[config.mk]
export PLATFORM = asap7
export DESIGN_NAME = s_32bit_2_unfold
export DESIGN_NICKNAME = d
export VERILOG_FILES = /design/src/rtl/s_32bit_2_unfold.sv
export SDC_FILE = /design/constraint.sdc
export NUM_CORES = 1
export LEC_CHECK = 0
export ABC_AREA = 1
export BUFFER_PORTS_ARGS = -buffer_cell BUFx2_ASAP7_75t_R
export CAP_MARGIN = 20
export CORE_UTILIZATION = 45
export CORNER = WC
export DETAILED_ROUTE_END_ITERATION = 6
export PLACE_DENSITY = 0.69
export SYNTH_ARGS = -nofsm -noshare
export SYNTH_HDL_FRONTEND = slang
export SYNTH_SLANG_ARGS = --single-unit
[constraint.sdc]
# times in ps, capacitances in fF
create_clock -name clk -period 390 [get_ports clk]
set_input_delay 78 -clock clk [delete_from_list [all_inputs] [get_ports clk]]
set_output_delay 78 -clock clk [all_outputs]
set_load 2 [all_outputs]
[src/rtl/s_32bit_2_unfold.sv]
// Folded two-beat receiver: rebuilds a pair of 2*HALF_W-bit words from a HI beat
// followed by an XOR-folded low beat, with a registered, back-pressurable output stage.
module s_32bit_2_unfold #(
    parameter int          HALF_W  = 16,
    parameter logic [15:0] CNT_RST = 16'h0000
) (
    input  logic                  clk,
    input  logic                  rst_n,
    input  logic                  in_valid,
    output logic                  in_ready,
    input  logic                  in_sof,
    input  logic [HALF_W-1:0]     in_aa,
    input  logic [HALF_W-1:0]     in_bb,
    output logic                  out_valid,
    input  logic                  out_ready,
    output logic [2*HALF_W-1:0]   out_a,
    output logic [2*HALF_W-1:0]   out_b,
    output logic [15:0]           word_cnt,
    output logic                  sync_err
);

    typedef enum logic [0:0] {
        S_HI   = 1'b0,
        S_FOLD = 1'b1
    } state_t;

    state_t               r_state;
    state_t               w_state_nxt;
    logic [HALF_W-1:0]    r_hi_a;
    logic [HALF_W-1:0]    r_hi_b;
    logic [2*HALF_W-1:0]  r_out_a;
    logic [2*HALF_W-1:0]  r_out_b;
    logic                 r_out_valid;
    logic [15:0]          r_word_cnt;
    logic                 r_sync_err;

    logic                 w_in_ready;
    logic                 w_accept;
    logic                 w_load_hi;
    logic                 w_load_out;
    logic                 w_set_err;

    assign w_accept = in_valid && w_in_ready;

    // Next-state, input handshake and register load enables
    always_comb begin
        w_state_nxt = r_state;
        w_in_ready  = 1'b1;
        w_load_hi   = 1'b0;
        w_load_out  = 1'b0;
        w_set_err   = 1'b0;
        case (r_state)
            S_HI: begin
                w_in_ready = 1'b1;
                if (w_accept) begin
                    if (in_sof) begin
                        w_load_hi   = 1'b1;
                        w_state_nxt = S_FOLD;
                    end else begin
                        w_set_err   = 1'b1;
                    end
                end else begin
                    w_state_nxt = S_HI;
                end
            end
            S_FOLD: begin
                // A FOLD beat needs a free (or draining) output slot
                w_in_ready = !r_out_valid || out_ready;
                if (w_accept) begin
                    if (!in_sof) begin
                        w_load_out  = 1'b1;
                        w_state_nxt = S_HI;
                    end else begin
                        w_load_hi   = 1'b1;
                        w_set_err   = 1'b1;
                    end
                end else begin
                    w_state_nxt = S_FOLD;
                end
            end
            default: begin
                w_state_nxt = S_HI;
                w_in_ready  = 1'b1;
            end
        endcase
    end

    // State, held HI half, output pair, counter and sticky error
    always_ff @(posedge clk) begin
        if (!rst_n) begin
            r_state     <= S_HI;
            r_hi_a      <= {HALF_W{1'b0}};
            r_hi_b      <= {HALF_W{1'b0}};
            r_out_a     <= {(2*HALF_W){1'b0}};
            r_out_b     <= {(2*HALF_W){1'b0}};
            r_out_valid <= 1'b0;
            r_word_cnt  <= CNT_RST;
            r_sync_err  <= 1'b0;
        end else begin
            r_state <= w_state_nxt;
            if (w_load_hi) begin
                r_hi_a <= in_aa;
                r_hi_b <= in_bb;
            end
            if (w_load_out) begin
                r_out_a     <= {r_hi_a, in_aa ^ r_hi_a};
                r_out_b     <= {r_hi_b, in_bb ^ r_hi_b};
                r_out_valid <= 1'b1;
                r_word_cnt  <= r_word_cnt + 16'd1;
            end else if (out_ready) begin
                r_out_valid <= 1'b0;
            end
            if (w_set_err) begin
                r_sync_err <= 1'b1;
            end
        end
    end

    assign in_ready  = w_in_ready;
    assign out_valid = r_out_valid;
    assign out_a     = r_out_a;
    assign out_b     = r_out_b;
    assign word_cnt  = r_word_cnt;
    assign sync_err  = r_sync_err;

endmodule
==> flow_summary_export.csv, run 1 <==
group,metric,value,unit
yosys,ys_top_cells_by_area,"DFFHQNx1 43%, AOI21x1 11%, AO21x1 7.7%, XOR2x2 6.7%, INVx1 5.0%",
run,cap_violations,0,
power_and_ir_drop,power_density,8030,nW/um^2
critical_path,cp.required,497,ps
cts,htreeDepth,4,
route,final_antenna_net_count,0,
cts,clk_pin_slew,20,ps
finish,fillerInstances,891,
floorplan,ios,120,
critical_path,timing.rr.start,"out_valid",
critical_path,start_kind,"register",
floorplan,die_area,228,um^2
global_route,grt_pass1_wl,2280,um
finish,nets,721,
critical_path,cp_slowest_cell,"DFFHQNx1",
critical_path,crit_start,"out_valid",
sta,post-route-min-period,382,ps
route,routed_wl,1400,um
critical_path,critPathTopFamily,"buffers and inverters",
global_route,track_usage,0.0772,
sta,finalClockSkew,7.52,ps
yosys,synth_nets,619,
finish,drive_above_1_share,0.389,
yosys,ys_seq_area_frac,0.435,
cts,hold_buffers,0,
placed_design,dp_hpwl,1010,um
floorplan,die_h,15.1,um
floorplan,coreArea,169,um^2
yosys,syn_avg_cell_area,0.133,um^2
cts,numCtsBuffers,17,
placed_design,port-buffer-count,119,
yosys,synth_cell_types,29,
placed_design,gp_congestion,0.542,
sta,finalHoldViolations,0,
power_and_ir_drop,irDropWorstVdd,3.07,mV
cts,clock-sinks,115,
finish,n_antenna_cell,0,
route,topRoutingLayerUsed,"M5",
critical_path,cp-endpoint,"out_a[6]",
critical_path,path_class,"reg2reg",
route,m3_length,664,um
yosys,synthXorXnorAreaFrac,0.0665,
cts,cts_tree,"built",
power_and_ir_drop,p_leak,1230,nW
cts,cts-root-buf,"BUFx4",
critical_path,worstPathCellList,"BUFx3 -> INVx3 -> NAND2x1 -> AND4x2 -> BUFx6f -> AO21x1 -> AOI21x1",
critical_path,path_buf_inv,3,
floorplan,rows,48,
critical_path,r2r_cells,7,
sta,period_share,0.980,
critical_path,cp_num_cells,7,
route,vias,4980,
worst_hold_path,hold_class,"in2reg",
global_route,grt_overflow,0,
sta,finalSetupViolCount,0,
critical_path,r2r_end,"out_a[6]",
route,drt_pass1_iterations,2,
yosys,yosysTopAreaCellShare,0.435,
yosys,yosys.area_share.adder,0,
route,m4_length,114,um
critical_path,worstPathArrival,489,ps
sta,max_clock_freq,2.62,GHz
route,drc,0,
yosys,synthCells,582,
route,first_iter_violations,91,
yosys,ys_seq_elements,115,
sta,slew_violations,0,
yosys,synth-compound-area-share,0.253,
yosys,synth_comb_area_leader,"compound AO/OA/AOI/OAI gates",
floorplan,start_util,0.456,
finish,syn_to_final_growth,19.3,%
critical_path,end_kind,"register",
yosys,syn_area,77.2,um^2
placed_design,dpl.cell_count,752,
sta,tightest_slew,149,ps
route,wire_per_inst,1.77,um
critical_path,max_stage_delay,94,ps
route,wl_m2,558,um
floorplan,chipWidth,15.1,um
yosys,yosysWarningCount,1,
cts,cts_buffer_depth,2,
outcome,status,"complete, no violations",
finish,final_common_cell,"BUFx2",
yosys,yosys.area_share.simple,0.116,
sta,hold_ws,10.4,ps
sta,maxSlewHeadroom,0.536,
sta,rsz0062_at_grt,"true",
global_route,grt_max_degree,48,
finish,final_cell_mix,"135 x BUFx2, 115 x DFFHQNx1, 87 x INVx1, 70 x AOI21x1, 68 x AO21x1",
route,viasPerCell,6.28,
critical_path,cp_max_fo,42,
cts,clock_latency,121,ps
yosys,yosys.area.top_type,"DFFHQNx1",
critical_path,r2r_slack,8,ps
global_route,grt_pass1_vias,5009,
finish,final_cell_count_no_fill,793,
==> sequential cells by signal (all words and copies together), names as in the netlist <==
register / cells
out_a: 32
sync_err: 1
word_cnt: 16
out_valid: 1
r_state: 1
out_b: 32
r_hi_a: 16
r_hi_b: 16
==> worst min path at each step <==
stage	startpoint	end	slack, ps	cells past startpoint
finish	in_aa[9]	r_hi_a[9]	10	2
global route	in_bb[6]	r_hi_b[6]	2	2
CTS	in_aa[12]	r_hi_a[12]	6	2
detailed placement	out_b[3]	out_b[3]	78	1
global placement	out_a[23]	out_a[23]	77	1
floorplan	out_a[0]	out_a[0]	76	1
==> kinds of logic after synthesis <==
kind of cell    after synthesis
compound gates              185
xor+xnor                     32
buf+inv                     158
flops                       115
simple gates                 92
==> area by class of cell <==
type	count	area, um^2	area share
clock buffer	30	6.15	0.0668
timing repair buffer	150	11.7	0.127
inverter	91	4.07	0.0442
tap	96	2.80	0.0304
sequential	115	33.5	0.364
clock inverter	2	0.146	0.00158
multi-input combinational	309	33.7	0.365
==> timing repair <==
item                       in CTS  in global routing
gates resized for setup         1                  8
setup endpoints to repair       1                 54
pin swaps                       1                  2
setup buffers                   4                  5
hold endpoints to repair        0                  0
==> stage by stage <==
stage	setup WS, ps	total power [mW]	utilization	TNS [ps]	area [um^2]
final	7.91	0.739	0.544	0	92.1
after floorplan	32.3	0.367	-	0	77.2
after global routing	-4.25	0.758	0.544	-6.57	92.1
after CTS	0.103	0.743	0.541	0	91.5
after global placement	12.7	0.377	0.502	0	84.9
after detailed placement	8.42	0.377	0.502	0	84.9
==> Yosys cell counts, drive strengths merged <==
cell type / number
INV: 91
AND4: 1
OA21: 8
OR4: 1
AO21: 68
OR3: 1
AOI211: 1
AOI21: 70
OAI21: 6
NOR2: 22
DFFHQN: 115
AND2: 7
NOR3: 1
BUF: 67
OA211: 32
NAND3: 7
XOR2: 32
NAND2: 46
AND3: 6
==> power breakdown <==
group | internal [mW] | total (mW) | switching [mW] | leakage, nW
clock | 0.258 | 0.370 | 0.112 | 129
sequential | 0.289 | 0.299 | 0.00905 | 300
combinational | 0.0387 | 0.0709 | 0.0314 | 799
==> layer usage <==
layer,vias to the layer above,GRT usage
M6,0,0
M3,260,0.149
M7,-,0
M4,80,0.0315
M1,2040,-
M5,0,0.0326
M2,2600,0.165
No activity file was read; power rests on OpenSTA's default activity.
==> run 2, diff against run 1 <==
--- a/config.mk
+++ b/config.mk
@@ -8,10 +8,12 @@
 export ABC_AREA = 1
 export BUFFER_PORTS_ARGS = -buffer_cell BUFx2_ASAP7_75t_R
 export CAP_MARGIN = 20
+export CORE_ASPECT_RATIO = 0.5
 export CORE_UTILIZATION = 45
 export CORNER = WC
 export DETAILED_ROUTE_END_ITERATION = 6
 export PLACE_DENSITY = 0.69
+export SLEW_MARGIN = 20
 export SYNTH_ARGS = -nofsm -noshare
 export SYNTH_HDL_FRONTEND = slang
 export SYNTH_SLANG_ARGS = --single-unit
==> flow_summary_export.csv, run 2 (synthesized netlist as in run 1, its figures left out) <==
group,metric,value,unit
placed_design,dp_hpwl,964,um
global_route,track_usage,0.0718,
floorplan,start_util,0.455,
cts,cts_buffer_depth,2,
run,cap_violations,0,
route,final_antenna_net_count,0,
placed_design,port-buffer-count,119,
finish,n_antenna_cell,0,
global_route,grt_overflow,0,
floorplan,rows,34,
critical_path,start_kind,"register",
cts,hold_buffers,0,
sta,post-route-min-period,379,ps
global_route,grt_max_degree,44,
critical_path,cp_max_fo,14,
critical_path,max_stage_delay,91,ps
cts,htreeDepth,4,
critical_path,timing.rr.start,"out_valid",
route,vias,4945,
global_route,gr-usage-m3,0.141,
critical_path,cp_slowest_cell,"DFFHQNx1",
global_route,grt-busiest-layer,"M2",
global_route,grt_pass1_wl,2160,um
global_route,grt_pass1_vias,4765,
critical_path,path_buf_inv,3,
placed_design,pre_cts_ws,-8.52,ps
critical_path,path_class,"reg2reg",
power_and_ir_drop,p_leak,1190,nW
sta,finalSetupViolCount,0,
critical_path,cp.required,485,ps
sta,period_share,0.972,
route,drt_pass1_iterations,4,
global_route,m2_usage,0.152,
finish,final_common_cell,"BUFx2",
placed_design,gp_congestion,0.525,
finish,syn_to_final_growth,16.3,%
finish,nets,712,
floorplan,ios,120,
finish,drive_above_1_share,0.378,
finish,final_cell_count_no_fill,755,
sta,max_clock_freq,2.64,GHz
route,viasPerCell,6.55,
critical_path,r2r_end,"word_cnt[7]",
worst_hold_path,hp-start,"in_bb[5]",
cts,cts_tree,"built",
worst_hold_path,holdPathEnd,"r_hi_b[5]",
route,drc,0,
sta,slew_violations,0,
placed_design,dpl.cell_count,720,
critical_path,cp_common_cell,"NAND2x1",
critical_path,worstPathCellList,"BUFx2 -> INVx3 -> NAND2x1 -> AND4x2 -> BUFx6f -> NAND2x1 -> NAND2x1 -> AND3x2",
power_and_ir_drop,power_density,7830,nW/um^2
floorplan,coreArea,170,um^2
outcome,status,"complete, no violations",
floorplan,die_h,11.3,um
critical_path,cp_num_cells,8,
worst_hold_path,hold_class,"in2reg",
floorplan,die_area,231,um^2
route,wire_per_inst,1.77,um
critical_path,critPathTopFamily,"simple AND/OR/NAND/NOR gates",
floorplan,chipWidth,20.5,um
cts,clk_pin_slew,21,ps
sta,tightest_slew,167,ps
global_route,gr-usage-m4,0.0284,
cts,numCtsBuffers,17,
power_and_ir_drop,irDropWorstVdd,3.07,mV
sta,fin_ws,10.9,ps
route,first_iter_violations,103,
critical_path,end_kind,"register",
route,routed_wl,1330,um
finish,final_cell_mix,"128 x BUFx2, 115 x DFFHQNx1, 88 x INVx1, 70 x AOI21x1, 68 x AO21x1",
worst_hold_path,hold_depth,2,
cts,clock-sinks,115,
critical_path,r2r_slack,11,ps
sta,maxSlewHeadroom,0.478,
critical_path,r2r_cells,8,
sta,finalHoldViolations,0,
cts,cts-root-buf,"BUFx4",
sta,finalClockSkew,9.00,ps
cts,clock_latency,119,ps
critical_path,worstPathArrival,474,ps
==> run 2: worst register-to-register path, delay by kind of cell, from the launching register on <==
| family | cells | stage delay (ps) |
|---|---|---|
| simple gates | 5 | 168 |
| flops | 1 | 91 |
| buf+inv | 3 | 98 |
==> run 2: final cells by class <==
class                           instances  area, um^2
Clock inverter                          4       0.321
Multi-Input combinational cell        309        33.7
Fill cell                             900        79.8
Sequential cell                       115        33.5
Tap cell                               68        1.98
Clock buffer                           27        5.29
Timing Repair Buffer                  141        10.9
Inverter                               91        4.05
==> run 2: what timing repair did <==
item | 4_1_cts | 5_1_grt
endpoints found under the setup margin | 32 | 1
setup buffers | 3 | 1
pin swaps | 0 | 0
resized for setup | 0 | 2
cloned | 0 | 0
==> run 2: how the worst max path moves through the flow <==
stage                         start           to  slack [ps]
final                     out_valid  word_cnt[7]          11
after global routing      out_valid  word_cnt[7]        -0.8
after CTS                   r_state     in_ready           2
after detailed placement  out_ready    out_a[17]          -9
after global placement    out_ready     out_a[1]          -1
after floorplan           out_valid    r_hi_b[0]          32
==> run 2: metrics by stage <==
stage | TNS [ps] | util | instance area (um^2) | total power, mW | hold WS [ps]
6_report | 0 | 0.529 | 89.7 | 0.703 | 11.1
3_5_place_dp | -153 | 0.493 | 83.7 | 0.377 | 78.0
2_1_floorplan | 0 | - | 77.2 | 0.367 | 75.6
3_3_place_gp | -17.1 | 0.493 | 83.7 | 0.376 | 77.7
4_1_cts | 0 | 0.529 | 89.6 | 0.707 | 8.15
5_1_grt | -0.822 | 0.529 | 89.7 | 0.721 | 6.26
==> run 2: layer usage <==
metal / vias to the layer above / wire length (um)
M1: 2021 / -
M2: 2611 / 533
M3: 222 / 613
M4: 89 / 105
M5: 2 / 80
M6: 0 / 0
M7: - / 0
==> run 2: power by group <==
group	switching, mW	internal (mW)	total, mW
Clock	0.113	0.222	0.335
Sequential	0.00897	0.289	0.299
Combinational	0.0306	0.0380	0.0694
==> run 3, diff against run 2 <==
--- a/config.mk
+++ b/config.mk
@@ -12,7 +12,7 @@
 export CORE_UTILIZATION = 45
 export CORNER = WC
 export DETAILED_ROUTE_END_ITERATION = 6
-export PLACE_DENSITY = 0.69
+export PLACE_DENSITY = 0.68
 export SLEW_MARGIN = 20
 export SYNTH_ARGS = -nofsm -noshare
 export SYNTH_HDL_FRONTEND = slang
==> flow_summary_export.csv, run 3 (synthesized netlist as in run 1, its figures left out) <==
group,metric,value,unit
outcome,status,"complete, no violations",
finish,drive_above_1_share,0.381,
power_and_ir_drop,power,0.701,mW
finish,syn_to_final_growth,16.4,%
floorplan,chipWidth,20.5,um
finish,nets,715,
route,wire_per_inst,1.70,um
placed_design,gp_congestion,0.526,
floorplan,ios,120,
sta,finalHoldViolations,0,
critical_path,cp.required,312,ps
global_route,grt_overflow,0,
critical_path,cp_max_fo,4,
power_and_ir_drop,p_seq_frac,0.426,
sta,post-route-min-period,381,ps
route,routed_wl,1290,um
finish,fillerInstances,901,
power_and_ir_drop,p_leak,1190,nW
power_and_ir_drop,p_int,0.546,mW
floorplan,rows,34,
global_route,grt_pass1_vias,4739,
sta,finalClockSkew,7.90,ps
route,drc,0,
cts,cts_buffer_depth,2,
cts,cts-root-buf,"BUFx4",
sta,finalSetupViolCount,0,
route,m3_length,580,um
worst_hold_path,hold_class,"in2reg",
sta,rsz0062_at_grt,"true",
sta,slew_violations,0,
route,vias,4872,
sta,tightest_slew,169,ps
route,topRoutingLayerUsed,"M5",
floorplan,die_area,231,um^2
cts,clock-sinks,115,
power_and_ir_drop,p_sw_frac,0.218,
placed_design,dp_hpwl,921,um
power_and_ir_drop,clkPwrFrac,0.475,
global_route,track_usage,0.0697,
critical_path,worstPathArrival,303,ps
global_route,grt_pass1_wl,2090,um
cts,htreeDepth,4,
placed_design,port-buffer-count,119,
power_and_ir_drop,irDropWorstVdd,3.38,mV
critical_path,worstPathCellList,"NOR2x2 -> NAND2x1 -> BUFx3",
route,first_iter_violations,75,
floorplan,coreArea,170,um^2
route,drt_pass1_iterations,2,
route,final_antenna_net_count,0,
sta,setup_tns,0,ps
sta,max_clock_freq,2.63,GHz
run,cap_violations,0,
sta,period_share,0.977,
finish,final_common_cell,"BUFx2",
critical_path,end_kind,"primary output",
critical_path,path_class,"reg2out",
cts,clock_latency,119,ps
critical_path,cp_slowest_cell,"DFFHQNx1",
cts,hold_buffers,0,
route,m4_length,103,um
cts,numCtsBuffers,17,
critical_path,start_kind,"register",
floorplan,start_util,0.455,
power_and_ir_drop,combPwrFrac,0.099,
global_route,grt_max_degree,44,
route,viasPerCell,6.43,
finish,n_antenna_cell,0,
route,wl_m2,526,um
power_and_ir_drop,power_density,7800,nW/um^2
finish,final_cell_mix,"129 x BUFx2, 115 x DFFHQNx1, 88 x INVx1, 70 x AOI21x1, 68 x AO21x1",
sta,hold_ws,11.7,ps
cts,clk_pin_slew,21,ps
sta,maxSlewHeadroom,0.473,
critical_path,r2r_slack,14,ps
floorplan,die_h,11.3,um
power_and_ir_drop,p_switching,0.153,mW
cts,cts_tree,"built",
critical_path,max_stage_delay,100,ps
-- run 3: metal layers --
metal,global-route usage,vias up
M1,-,2027
M2,0.152,2529
M3,0.132,224
M4,0.0252,92
M5,0.0336,0
M6,0,0
M7,0,-
-- run 3: final cells by class --
| class | count | area (um^2) | share of cell area |
|---|---|---|---|
| tap | 68 | 1.98 | 0.0221 |
| inverter | 91 | 4.05 | 0.0451 |
| clock buffer | 27 | 5.25 | 0.0584 |
| multi-input combinational | 309 | 33.7 | 0.374 |
| sequential | 115 | 33.5 | 0.373 |
| timing repair buffer | 144 | 11.1 | 0.123 |
| clock inverter | 4 | 0.321 | 0.00357 |
-- run 3: power by group through the flow --
stage	Sequential (mW)	Clock, mW	Combinational, mW
after floorplan	0.306	0	0.0607
after global placement	0.307	0	0.0689
after detailed placement	0.307	0	0.0693
after CTS	0.299	0.336	0.0696
after global routing	0.299	0.346	0.0728
final	0.299	0.333	0.0694
-- run 3: repair_timing --
item | in CTS | in global routing
endpoints found under the setup margin | 56 | 57
pin swaps | 0 | 1
setup buffers | 0 | 7
resized for setup | 1 | 3
-- run 3: path summary, 6_finish.rpt --
path,start,end,cells past startpoint
max reg2reg,out_valid,word_cnt[14],5
max,out_valid,in_ready,3
min,in_aa[3],r_hi_a[3],2
min reg2reg,out_a[7],out_a[7],1
-- run 3: stage by stage --
step	setup slack [ps]	util	cell area, um^2	cells
final	9.07	0.530	89.9	758
after floorplan	32.3	-	77.2	582
after global routing	-1.89	0.530	89.9	758
after detailed placement	-3.86	0.493	83.7	720
after CTS	-7.79	0.526	89.2	751
after global placement	-2.06	0.493	83.7	720
-- run 3: worst max-delay path, delay by kind of cell (launching register included) --
family | cells | cell delay (ps)
flip-flops | 1 | 100
AND/OR/NAND/NOR | 2 | 54
buffers and inverters | 1 | 30
